===== config.mk =====
export PLATFORM = ihp-sg13g2
export DESIGN_NAME = seg_scan_ctrl
export DESIGN_NICKNAME = d
export VERILOG_FILES = /design/src/rtl/seg_scan_ctrl.sv
export SDC_FILE = /design/constraint.sdc
export NUM_CORES = 1
export LEC_CHECK = 0
export ABC_AREA = 1
export BUFFER_PORTS_ARGS = -buffer_cell sg13g2_buf_4
export CORE_MARGIN = 22
export CORE_UTILIZATION = 50
export DETAILED_ROUTE_END_ITERATION = 8
export PLACE_DENSITY = 0.81
export SLEW_MARGIN = 25
export SYNTH_ARGS = -nofsm -noshare
export SYNTH_HDL_FRONTEND = slang
export SYNTH_SLANG_ARGS = --single-unit
export TNS_END_PERCENT = 30

===== constraint.sdc =====
create_clock -name clk -period 1.05 [get_ports clk]
set_input_delay 0.0525 -clock clk [delete_from_list [all_inputs] [get_ports clk]]
set_output_delay 0.0525 -clock clk [all_outputs]
set_load 0.005 [all_outputs]

===== src/rtl/seg_scan_ctrl.sv =====
// Multiplexed 7-segment scan controller driving a 3-to-8 digit decoder.
// Each enabled digit gets a blanking gap, then a lit window.
module seg_scan_ctrl #(
  parameter int SHOW_CYC  = 1000,
  parameter int BLANK_CYC = 10
) (
  input  logic        clk,
  input  logic        rst_n,
  input  logic        en,
  input  logic [31:0] data,
  input  logic [7:0]  dig_mask,
  output logic        sel_a,
  output logic        sel_b,
  output logic        sel_c,
  output logic        g1,
  output logic        not_g2,
  output logic        not_g3,
  output logic [6:0]  seg_n,
  output logic        busy,
  output logic        frame_done
);

  localparam int MAXC = (SHOW_CYC > BLANK_CYC) ? SHOW_CYC : BLANK_CYC;
  localparam int CW   = $clog2(MAXC);

  localparam logic [CW-1:0] SHOW_LAST  = CW'(SHOW_CYC - 1);
  localparam logic [CW-1:0] BLANK_LAST = CW'(BLANK_CYC - 1);

  typedef enum logic [1:0] {
    IDLE,
    BLANK,
    SHOW
  } state_t;

  state_t        state;
  logic [CW-1:0] cnt;
  logic [31:0]   sh_data;
  logic [7:0]    sh_mask;
  logic [2:0]    sel;
  logic [2:0]    first_idx;
  logic [2:0]    next_idx;
  logic          has_next;
  logic          start;
  logic [3:0]    nib;
  logic [6:0]    dec;

  assign start = en && (dig_mask != 8'h00);

  assign sel_a = sel[0];
  assign sel_b = sel[1];
  assign sel_c = sel[2];

  // Lowest set bit of the incoming mask (first digit of a new frame).
  always_comb begin
    first_idx = 3'd0;
    for (int i = 7; i >= 0; i--) begin
      if (dig_mask[i]) first_idx = 3'(i);
    end
  end

  // Lowest set shadow-mask bit above the current digit.
  always_comb begin
    next_idx = 3'd0;
    has_next = 1'b0;
    for (int i = 7; i >= 0; i--) begin
      if (sh_mask[i] && (3'(i) > sel)) begin
        next_idx = 3'(i);
        has_next = 1'b1;
      end
    end
  end

  // Hex-to-segment decode of the shadow nibble under the current select.
  always_comb begin
    nib = sh_data[{sel, 2'b00} +: 4];
    unique case (nib)
      4'h0: dec = 7'h40;
      4'h1: dec = 7'h79;
      4'h2: dec = 7'h24;
      4'h3: dec = 7'h30;
      4'h4: dec = 7'h19;
      4'h5: dec = 7'h12;
      4'h6: dec = 7'h02;
      4'h7: dec = 7'h78;
      4'h8: dec = 7'h00;
      4'h9: dec = 7'h10;
      4'hA: dec = 7'h08;
      4'hB: dec = 7'h03;
      4'hC: dec = 7'h46;
      4'hD: dec = 7'h21;
      4'hE: dec = 7'h06;
      default: dec = 7'h0E;
    endcase
  end

  assign seg_n = (state == IDLE) ? 7'h7F : dec;

  // Scan FSM: latches a frame, walks set digits, pulses at frame end.
  always_ff @(posedge clk or negedge rst_n) begin
    if (!rst_n) begin
      state      <= IDLE;
      cnt        <= '0;
      sh_data    <= '0;
      sh_mask    <= '0;
      sel        <= 3'd0;
      g1         <= 1'b0;
      not_g2     <= 1'b1;
      not_g3     <= 1'b1;
      busy       <= 1'b0;
      frame_done <= 1'b0;
    end else begin
      frame_done <= 1'b0;
      unique case (state)
        IDLE: begin
          if (start) begin
            state   <= BLANK;
            cnt     <= '0;
            sh_data <= data;
            sh_mask <= dig_mask;
            sel     <= first_idx;
            busy    <= 1'b1;
          end
        end
        BLANK: begin
          if (cnt == BLANK_LAST) begin
            state  <= SHOW;
            cnt    <= '0;
            g1     <= 1'b1;
            not_g2 <= 1'b0;
            not_g3 <= 1'b0;
          end else begin
            cnt <= cnt + CW'(1);
          end
        end
        SHOW: begin
          if (cnt == SHOW_LAST) begin
            cnt    <= '0;
            g1     <= 1'b0;
            not_g2 <= 1'b1;
            not_g3 <= 1'b1;
            if (has_next) begin
              state <= BLANK;
              sel   <= next_idx;
            end else begin
              frame_done <= 1'b1;
              if (start) begin
                state   <= BLANK;
                sh_data <= data;
                sh_mask <= dig_mask;
                sel     <= first_idx;
              end else begin
                state <= IDLE;
                sel   <= 3'd0;
                busy  <= 1'b0;
              end
            end
          end else begin
            cnt <= cnt + CW'(1);
          end
        end
        default: begin
          state <= IDLE;
        end
      endcase
    end
  end

endmodule


# Word-level counts from Yosys, hierarchy flattened
# Memories as Yosys holds them, arrays and structs flattened.
# Index checks and enable logic that the tools add are counted.
# W data, S select, Z words.
# classes
div	0
muxes	60
mul	0
n_lt_le_gt_ge	7
shift	1
add_sub_neg	1
bitwise	0
n_reduce_logical	19
n_eq_ne	9
# ops
cell	n
$mux W32	3
$pmux W32 S2	1
$mux W3	19
$shiftx A32 B6 Y4	1
$mux W10	3
$pmux W10 S3	1
$mux W8	3
$mux W1	20
$pmux W8 S2	1
$gt A3 B3 Y1 const A	4
$reduce_and A3 Y1	4
$add A10 B1 Y10 const B	1
$eq A10 B10 Y1 const B	1
$eq A10 B4 Y1 const B	1
$ne A2 B2 Y1 const B	5
$logic_and A1 B1 Y1	8
$reduce_bool A8 Y1	1
$mux W7	1
$gt A2 B3 Y1 const A	2
$mux W2	3
$pmux W1 S2	3
$pmux W2 S3	1
$pmux W3 S2	1
$reduce_and A5 Y1	1
other kinds (7)	8
# word_totals
latchBits	0
mem_bits_rw	0
ff_bits	59
n_memories	1
word_cells	107
mem_bits_ro	112
# memory_table
name	depth	word_bits	read_ports	rd_ports_with_merged_regs	write_ports	line_no	text
(no name shown)	16	7	1	0	0	76	unique case (nib)

# Longest topological paths before layout
# Gate-level depths: netlist (run 1).
# depth
word_depth	12
depth_mapped	13
depth_no_buf	11

# Least setup slack after synthesis (run 1)
# OpenSTA, ideal clock, no wires.
# synth_path
path_type	register to register
startpoint	register sel[2]
endpoint	register sh_data[0]
n_path_buf	4
period_less_slack_ns	1.178
required_time_ns	0.924
path_slack_ns	-0.128
arrival_time_ns	1.052
path_stages_with_launch	13
cell_sequence	dfrbpq_1 buf_8 nand3_1 nand2_1 nand2_2 nor2_2 nand3_1 nand2_1 nand2_1 buf_4 buf_8 buf_8 o21ai_1
# synth_via
elab_chain_cells	11
word_cells_on_any_way	23
# synth_lines
item	line_no	text
from (decl)	39	logic [2:0] sel;
from (signal assigned)	120	sel <= first_idx;
from (signal assigned)	143	sel <= next_idx;
from (signal assigned)	150	sel <= first_idx;
$gt A3 B3 Y1	66	if (sh_mask[i] && (3'(i) > sel)) begin
$logic_and A1 B1 Y1	66	
$mux W1 (6 in series)	66	
$mux W1 (*)	66	
$ne A2 B2 Y1 (no line) (*)	n/a	
$reduce_and A3 Y1 (no line) (*)	n/a	
to (signal assigned)	118	sh_data <= data;
to (signal assigned)	148	sh_data <= data;
to (decl)	37	logic [31:0] sh_data;
# Mark *: on every way between the ends. The rest lies on a longest branch, timed or not.
# A chain may end at the register's enable or synchronous reset.

# Worst setup path in the final report (run 1)
# layout_path
startpoint	register sel[2]
endpoint	output port seg_n[3]
# layout_via
elab_chain_cells	3
# layout_lines
item	line_no	text
$shiftx A32 B6 Y4	75	nib = sh_data[{sel, 2'b00} +: 4];
$mem_v2 Z16 W7	n/a	
$mux W7	96	assign seg_n = (state == IDLE) ? 7'h7F : dec;
to (decl)	18	output logic [6:0] seg_n,
# Every way passes these cells.

==> qor.yml, run 1 <==
yosys:
  yosysWarnings: 1
  syn-cell-area_um2: 6030
  dominantRegCellSynth: "dfrbpq_1"
  yosys.area.top_type: "dfrbpq_1"
  synthTopCellsByArea: "dfrbpq_1 (47%), nand2_1 (15%), o21ai_1 (7.5%)"
  syn_area_per_cell_um2: 13.2
  synth_top_area_frac: 0.472
  syn-num-nets: 499
  synthTopCellsByCount: "nand2_1 (127), inv_1 (65), dfrbpq_1 (58), o21ai_1 (50), nor2_1 (43)"
  synth-seq-cells: 58
  synth.most_common_cell: "nand2_1"
  synthCells: 456
  seq_area_frac_synth: 0.472
  ys_types: 22
power_and_ir_drop:
  comb_power_share: 0.495
  seqPwrFrac: 0.363
  power_frac_clock: 0.142
  netSwitchingFraction: 0.346
  p_int_w: 0.00849
  power.leakage_nw: 240
  irDropWorstVdd_uv: 32700
  p_sw_w: 0.00449
  finalPower_w: 0.0130
  pwr_density_cell_nw_per_um2: 1410
finish:
  drive_above_1_share: 0.222
  antenna_cells: 0
  final_area_um2: 9180
  final_util: 0.793
  nets: 747
  stdcell_count: 708
  final.fill_count: 448
  area.growth.synth_to_final_pct: 52.4
sta:
  fin_setup_tns_ps: -20660
  worst_slew_pin_slew_ps: 233
  clock_skew_ps: 5.71
  fin_crit_ps: 1610
  rsz0062_at_grt: "true"
  min_period_over_period: 1.53
  relSlewSlack: 0.907
  layout_setup_ws_ps: -560
  drv_fanout: 1
  drv_slew: 0
  hold_viol_final: 0
  setup-violations-final: 57
  fmax_ghz: 0.621
cts:
  ctsRootBufferMaster: "buf_4"
  clock_path_buffers: 2
  clk_latency_ps: 340
  h-tree-depth: 4
  cts_tree: "built"
  numClockSinks: 58
  cts.clk_slew.worst_paths_ps: 30
  cts_buffers: 17
worst_setup_path:
  crit_fanout: 7
  crit_required_ps: 1000
  crit_buf_inv: 3
  worst_path_max_delay_cell: "dfrbpq_2"
  end_kind: "output pin"
  cpLargestDelayFamily: "simple AND/OR/NAND/NOR gates"
  crit_path_frequent_cell: "nand2_2"
  cpPeakStageDelay_ps: 210
  path_cells: "buf_8 > buf_8 > o21ai_1 > nand2_2 > nand2_2 > nand2_2 > nand2_2 > nand2_2 > nand2_2 > nand3_1 > nand2_1 > buf_4"
  cp.arrival_ps: 1560
  worst_setup_path_start_kind: "flip-flop"
  critPathKind: "flip-flop to output pin"
floorplan:
  taps: 0
  fp.dieW_um: 154
  coreArea_um2: 11600
  start_util: 0.520
  die_h_um: 154
  io_pins: 58
  core.rowCount: 28
  die-area_um2: 23600
routing:
  via_per_inst: 5.62
  dr_total_vias: 3979
  ant_nets: 0
  firstDrtPassIters: 5
  first_iter_violations: 399
  drt-total-wl_um: 16000
  drc: 0
  routedWlPerCell_um: 22.6
job:
  maxCapViolations: 0
placement:
  placedCellCount: 635
  post-dp-hpwl_um: 10500
  portBuffers: 57
  place_area_um2: 7750
  gp_congestion: 0.529
run_status:
  violations: "max-fanout violations, negative setup slack"
  status: "finished, violations left"
grt:
  grt_pass1_vias: 3872
  grt_overflow: 0
  grt_usage: 0.0907
  grt_pass1_wl_um: 24300
  grt_max_degree: 17
  antenna_found_initial: 0
worst_hold_path:
  hold_class: "input pin to flip-flop"
==> worst min-delay path, delay by kind of cell <==
family / cells / cell delay, ps
buffers and inverters: 2 / 130
and+or+nand+nor: 2 / 80
AOI/OAI and AO/OA: 1 / 50
==> registers in the layout (all words and copies together) (netlist names) <==
name / cells
sel: 3
sh_data: 32
not_g3: 1
busy: 1
state: 2
g1: 1
frame_done: 1
cnt: 10
sh_mask: 7
==> routing by layer <==
layer   vias up  track usage  wire, um
Metal1     1993            -         -
Metal5        -            0         0
Metal3      208        0.130      6190
Metal2     1778        0.241      8520
Metal4        0      0.00544      1300
==> timing repair <==
| item | in CTS | in global routing |
|---|---|---|
| setup buffers | 6 | 4 |
| hold buffers | 40 | 0 |
| hold endpoints to repair | 43 | 0 |
| setup endpoints to repair | 58 | 62 |
| gates resized for setup | 34 | 25 |
| pin swaps | 9 | 12 |
==> power by group through the flow <==
stage / Sequential [W] / Clock, W / Combinational (W)
after floorplan: 0.00458 / 0 / 0.00303
after global placement: 0.00468 / 0 / 0.00502
after detailed placement: 0.00471 / 0 / 0.00522
after CTS: 0.00468 / 0.00185 / 0.00582
after global routing: 0.00477 / 0.00195 / 0.00699
final: 0.00471 / 0.00185 / 0.00642
==> logic make-up after synthesis <==
kind of cell	Yosys count	synth area share
xor gates and xnor gates	1	0.00241
buffers and inverters	81	0.0942
DFF	58	0.472
AOI/OAI and AO/OA	82	0.125
and+or+nand+nor	234	0.307
==> worst paths after layout <==
| check | startpoint | end | slack [ps] | cells after the start |
|---|---|---|---|---|
| min in group asynchronous | rst_n | sh_mask[2] | 300 | 2 |
| worst max-delay path | sel[2] | seg_n[3] | -560 | 12 |
| worst min register to register | sh_data[24] | sh_data[24] | 300 | 2 |
| max in group asynchronous | rst_n | sh_data[31] | 370 | 4 |
| worst max register to register | sel[2] | sh_data[13] | -450 | 13 |
| worst min-delay path | dig_mask[0] | sel[1] | 10 | 5 |
==> area by class of cell <==
cell class | instances | area [um2] | area share
clock buffers | 17 | 392 | 0.0427
repair buffers | 245 | 2770 | 0.302
flip-flops and latches | 58 | 2840 | 0.310
clock inverters | 6 | 32.7 | 0.00356
multi-input cells | 317 | 2780 | 0.303
inverters | 65 | 357 | 0.0389
==> stage by stage <==
stage	hold WS [ps]	setup slack, ps
final	11.6	-560
after global routing	16.7	-669
after CTS	3.35	-518
after detailed placement	229	-272
after global placement	227	-202
after floorplan	150	-86.7
==> placed cells by master (no fill, tap or decap), types with 26 or more instances in the layout <==
master           n
buf_1          115
nand3_1         26
nand2_1        103
o21ai_1         50
dlygate4sd3_1   40
a21oi_1         26
nand2_2         29
buf_4           66
nor2_1          36
dfrbpq_1        56
inv_1           69
No activity file was read; power rests on OpenSTA's default activity.
==> run 2, diff against run 1 <==
PLACE_DENSITY = 0.78   (was 0.81)
clock period = 1.65 ns   (was 1.05 ns; I/O delays follow)
==> qor.yml, run 2 (synthesis gave the netlist of run 1 again) <==
finish:
  final_common_cell: "nand2_1"
  largest_register: "sh_data"
  largest_reg_flops: 32  # unchanged
  antenna_cells: 0  # unchanged
  area.growth.synth_to_final_pct: 38.3
  nets: 650  # -13%
  final_cell_mix: "nand2_1 (106), inv_1 (69), buf_4 (58), dfrbpq_1 (56), o21ai_1 (50)"
  final_util: 0.719  # -0.0733
  drive_above_1_share: 0.205  # -0.0172
  final.fill_count: 536  # +20%
  multi_input_area_um2: 2720  # -2.3%
  regArea_um2: 2840  # unchanged
  top_regs: "sh_data: 32 flops, cnt: 10 flops, sh_mask: 7 flops"
routing:
  dr_total_vias: 3382  # -15%
  firstDrtPassIters: 4  # -1
  drt-total-wl_um: 12900  # -20%
  wl_metal2_um: 6850  # -20%
  ant_nets: 0  # unchanged
  drc: 0  # unchanged
  first_iter_violations: 177  # -56%
  via_per_inst: 5.54  # -1.5%
  metal3_length_um: 5430  # -12%
  routedWlPerCell_um: 21.1  # -6.7%
  dr_wl_metal4_um: 598  # -54%
placement:
  portBuffers: 57  # unchanged
  pre_cts_ws_ps: 84.9  # +356 ps
  gp_congestion: 0.533  # +0.76%
  post-dp-hpwl_um: 9490  # -9.5%
sta:
  min_period_over_period: 0.983
  setup-violations-final: 0  # -100%
  worst_slew_pin_slew_ps: 226  # -6.56 ps
  hold_viol_final: 0  # unchanged
  clock_skew_ps: 5.00  # -0.710 ps
  layout_setup_ws_ps: 28.7  # +589 ps
  rsz0062_at_grt: "true"
  fmax_ghz: 0.617
  relSlewSlack: 0.910  # +0.00262
  fin_setup_tns_ps: 0  # +20660 ps
  drv_slew: 0  # unchanged
  drv_fanout: 1  # unchanged
  fin_crit_ps: 1620
worst_setup_path:
  worst_setup_path_start_kind: "flip-flop"
  critPathKind: "flip-flop to output pin"
  path_cells: "buf_8 > buf_16 > o21ai_1 > nand2_1 > nand3_1 > nand2_2 > nor2_2 > buf_1 > nand3_1 > nand2_1 > buf_4"
  cpPeakStageDelay_ps: 210  # about the same
  cpLargestDelayFamily: "simple AND/OR/NAND/NOR gates"
  end_kind: "output pin"
  cp.arrival_ps: 1540  # -20 ps
  crit_buf_inv: 4  # +1
  crit_required_ps: 1570  # +570 ps
  worst_path_max_delay_cell: "dfrbpq_2"
  crit_fanout: 8  # +1
cts:
  h-tree-depth: 4  # unchanged
  clock_path_buffers: 2  # unchanged
  clk_latency_ps: 330  # about the same
  cts.clk_slew.worst_paths_ps: 30  # about the same
  numClockSinks: 58  # unchanged
  cts_tree: "built"
  cts_buffers: 17  # unchanged
  ctsRootBufferMaster: "buf_4"
power_and_ir_drop:
  power.leakage_nw: 275  # +15%
  finalPower_w: 0.00749  # -42%
  pwr_density_cell_nw_per_um2: 899  # -36%
  irDropWorstVdd_uv: 23700  # -28%
floorplan:
  io_pins: 58  # unchanged
  taps: 0  # unchanged
  start_util: 0.520  # unchanged
  die-area_um2: 23600  # unchanged
  coreArea_um2: 11600  # unchanged
  core.rowCount: 28  # unchanged
  die_h_um: 154  # unchanged
  fp.dieW_um: 154  # unchanged
job:
  maxCapViolations: 0  # unchanged
worst_hold_path:
  hold_class: "input pin to flip-flop"
grt:
  grt_max_degree: 17  # unchanged
  antenna_found_initial: 0  # unchanged
  grt_pass1_wl_um: 20300  # -16%
  grt_usage: 0.0751  # -0.0156
  grt_pass1_vias: 3428  # -11%
  grt_overflow: 0  # unchanged
run_status:
  violations: "max-fanout violations"
  status: "finished, violations left"
==> run 2: layout make-up <==
cell class,instances,share of cell area
clock buffers,17,0.0470
inverters,65,0.0429
flip-flops and latches,58,0.341
multi-input cells,317,0.326
clock inverters,6,0.00392
repair buffers,148,0.239
==> run 2: per-layer routing <==
metal	GRT usage	part of all wire	vias to the layer above
Metal2	0.191	0.53	1504
Metal4	0.00155	0.046	0
Metal1	-	-	1798
Metal5	0	0	-
Metal3	0.116	0.42	80
==> run 2: worst reg2reg max path, stage by stage, from the launching register on <==
cell and delay, ps:
dfrbpq_2 230, buf_1 90, buf_1 70, nand2_1 50, nand3_1 60, nand2_1 90, nor2_1 100, nand3_1 120
nand2_1 60, nand2_2 120, buf_1 160, buf_2 130, nor2_1 80, a21oi_1 50
==> run 2: final timing paths <==
kind / startpoint / end / slack [ps] / depth (start not counted)
worst min-delay path: en / state[0] / 150 / 4
min in group asynchronous: rst_n / sh_mask[3] / 330 / 2
max in group asynchronous: rst_n / busy / 780 / 4
worst max register to register: sel[0] / sh_data[24] / 140 / 13
worst max-delay path: sel[2] / seg_n[2] / 30 / 11
worst min register to register: sh_data[27] / sh_data[27] / 290 / 2
==> run 2: what timing repair did <==
action / 4_1_cts / 5_1_grt
hold endpoints to repair: 44 / 0
hold buffers: 41 / 0
setup endpoints to repair: 7 / 34
resized for setup: 13 / 37
setup buffers: 4 / 14
cloned: 0 / 0
pin swaps: 2 / 22
==> run 2: power breakdown <==
group | switching, W | internal, W
sequential | 0.000232 | 0.00276
combinational | 0.00185 | 0.00150
clock | 0.000410 | 0.000740
==> run 2: through the flow <==
stage / hold WS (ps) / instance area [um2] / instances
2_1_floorplan: 180 / 6030 / 456
6_report: 148 / 8330 / 611
5_1_grt: 159 / 8330 / 611
3_5_place_dp: 261 / 6880 / 530
4_1_cts: 145 / 8050 / 598
3_3_place_gp: 256 / 6880 / 530
==> run 3, diff against run 2 <==
ABC_AREA = unset   (was 1)
==> qor.yml, run 3 <==
sta:
  min_period_over_period: 1.02  # +0.0407
  setup-violations-final: 4  # +4
  fin_crit_ps: 1690  # +67.1 ps
  drv_slew: 0  # unchanged
  layout_setup_ws_ps: -38.4  # -67.1 ps
  hold_viol_final: 0  # unchanged
  clock_skew_ps: 5.22  # +0.219 ps
  worst_slew_pin_slew_ps: 291  # +64.6 ps
  rsz0062_at_grt: "true"
  fmax_ghz: 0.592  # -4.0%
  drv_fanout: 1  # unchanged
  relSlewSlack: 0.884  # -0.0258
finish:
  area.growth.synth_to_final_pct: 35.2
  drive_above_1_share: 0.198  # -0.00671
  final_common_cell: "buf_4"
  stdcell_count: 470  # -23%
  final.fill_count: 498  # -7.1%
  final_cell_mix: "buf_4 (62), mux2_1 (59), dfrbpq_1 (56), dlygate4sd3_1 (40), buf_1 (36)"
  top_regs: "sh_data: 32 flops, cnt: 10 flops, sh_mask: 7 flops"
  final_area_um2: 8090  # -3.0%
  largest_register: "sh_data"
  nets: 509  # -22%
  antenna_cells: 0  # unchanged
  largest_reg_flops: 32  # unchanged
cts:
  cts_tree: "built"
  numClockSinks: 58  # unchanged
  ctsRootBufferMaster: "buf_4"
  clk_latency_ps: 330  # about the same
  clock_path_buffers: 2  # unchanged
  cts.clk_slew.worst_paths_ps: 30  # about the same
  h-tree-depth: 4  # unchanged
  cts_buffers: 17  # unchanged
yosys:
  yosysWarnings: 1  # unchanged
  syn_area_per_cell_um2: 18.6  # +41%
  synthTopCellsByCount: "mux2_1 (59), dfrbpq_1 (58), nor2_1 (28), o21ai_1 (20), inv_1 (16)"
  synth_top_area_frac: 0.475  # +0.00345
  synth-seq-cells: 58  # unchanged
  syn-num-nets: 364  # -27%
  synth.most_common_cell: "mux2_1"
  seq_area_frac_synth: 0.475  # +0.00345
  yosys.area.top_type: "dfrbpq_1"
  synthTopCellsByArea: "dfrbpq_1 (48%), mux2_1 (18%), nor2_1 (3.4%)"
  dominantRegCellSynth: "dfrbpq_1"
  syn-cell-area_um2: 5980  # -0.72%
  synthCells: 321  # -30%
  ys_types: 32  # +45%
routing:
  drc: 0  # unchanged
  ant_nets: 0  # unchanged
  dr_total_vias: 2816  # -17%
  firstDrtPassIters: 4  # unchanged
  routedWlPerCell_um: 25.7  # +22%
  via_per_inst: 5.99  # +8.2%
  first_iter_violations: 223  # +26%
  drt-total-wl_um: 12100  # -6.1%
grt:
  grt_overflow: 0  # unchanged
  grt_max_degree: 17  # unchanged
  grt_pass1_vias: 2995  # -13%
  antenna_found_initial: 0  # unchanged
  grt_pass1_wl_um: 19400  # -4.9%
  grt_usage: 0.0734  # -0.00169
run_status:
  status: "finished, violations left"
  violations: "max-fanout violations, negative setup slack"
placement:
  portBuffers: 57  # unchanged
  gp_congestion: 0.510  # -4.3%
  post-dp-hpwl_um: 8870  # -6.5%
  place_area_um2: 6850  # -0.42%
  placedCellCount: 398  # -25%
floorplan:
  taps: 0  # unchanged
  die-area_um2: 23500  # -0.52%
  start_util: 0.519  # -0.00148
  fp.dieW_um: 153  # -0.26%
  core.rowCount: 28  # unchanged
  coreArea_um2: 11500  # -0.44%
  io_pins: 58  # unchanged
  die_h_um: 153  # -0.26%
power_and_ir_drop:
  irDropWorstVdd_uv: 7070  # -70%
  power.leakage_nw: 291  # +5.7%
  pwr_density_cell_nw_per_um2: 416  # -54%
  finalPower_w: 0.00336  # -55%
worst_setup_path:
  regToRegSetupSlack_ps: 70  # -70 ps
  worst_setup_path_start_kind: "flip-flop"
  cp.arrival_ps: 1610  # +70 ps
  critPathKind: "flip-flop to output pin"
  crit_required_ps: 1570  # about the same
  crit_fanout: 8  # unchanged
  end_kind: "output pin"
worst_hold_path:
  hold_class: "input pin to flip-flop"
job:
  maxCapViolations: 0  # unchanged
[run 3: cell type report]
cell class / instances / area [um2] / share of cell area
clock buffers: 17 / 392 / 0.0485
clock inverters: 6 / 32.7 / 0.00404
inverters: 16 / 87.1 / 0.0108
multi-input cells: 229 / 2820 / 0.349
flip-flops and latches: 58 / 2840 / 0.352
repair buffers: 144 / 1910 / 0.236
[run 3: power breakdown]
group,internal [W],switching [W]
logic,0.000176,0.0000910
registers,0.00192,0.0000204
clock network,0.000739,0.000413
[run 3: critical path, stage by stage (launching register included)]
cell,delay (ps)
dfrbpq_2,200
buf_8,90
mux2_1,160
mux4_1,280
nand2b_2,170
buf_1,100
nor2b_1,60
nor2_1,40
o21ai_1,60
buf_4,120
[run 3: logic make-up after synthesis]
| group | synth area share |
|---|---|
| DFF | 0.475 |
| xor gates and xnor gates | 0.0170 |
| and+or+nand+nor | 0.156 |
| muxes | 0.204 |
| AOI/OAI and AO/OA | 0.0922 |
| buffers and inverters | 0.0552 |
[run 3: per-layer routing]
layer   wire length [um]  up-vias  GRT usage
Metal3              5110       70      0.110
Metal1                 -     1479          -
Metal5                 0        -          0
Metal2              6540     1267      0.192
Metal4               435        0    0.00214
[run 3: path summary, 6_finish.rpt]
| check | from | end | cells past startpoint |
|---|---|---|---|
| setup / recovery | sel[1] | seg_n[6] | 9 |
| setup reg to reg | sel[1] | sh_data[7] | 10 |
| hold / removal | dig_mask[0] | sel[0] | 4 |
| hold reg to reg | not_g3 | not_g3 | 2 |
| max in group asynchronous | rst_n | sh_data[23] | 4 |
| min in group asynchronous | rst_n | sh_mask[3] | 2 |
[run 3: through the flow]
| step | setup TNS, ps | utilization | hold WS [ps] | worst slack (ps) |
|---|---|---|---|---|
| global route | -979 | 0.701 | 52.2 | -161 |
| finish | -102 | 0.701 | 37.0 | -38.4 |
| detailed placement | 0 | 0.594 | 277 | 83.5 |
| CTS | -84.4 | 0.697 | 25.1 | -33.0 |
| floorplan | 0 | - | 180 | 306 |
| global placement | 0 | 0.594 | 275 | 147 |
[run 3: repair_timing]
| action | 4_1_cts | 5_1_grt |
|---|---|---|
| hold buffers | 40 | 0 |
| hold endpoints to repair | 43 | 0 |
| gates resized for setup | 12 | 9 |
| endpoints found under the setup margin | 7 | 33 |
| pin swaps | 2 | 3 |
| setup buffers | 7 | 3 |
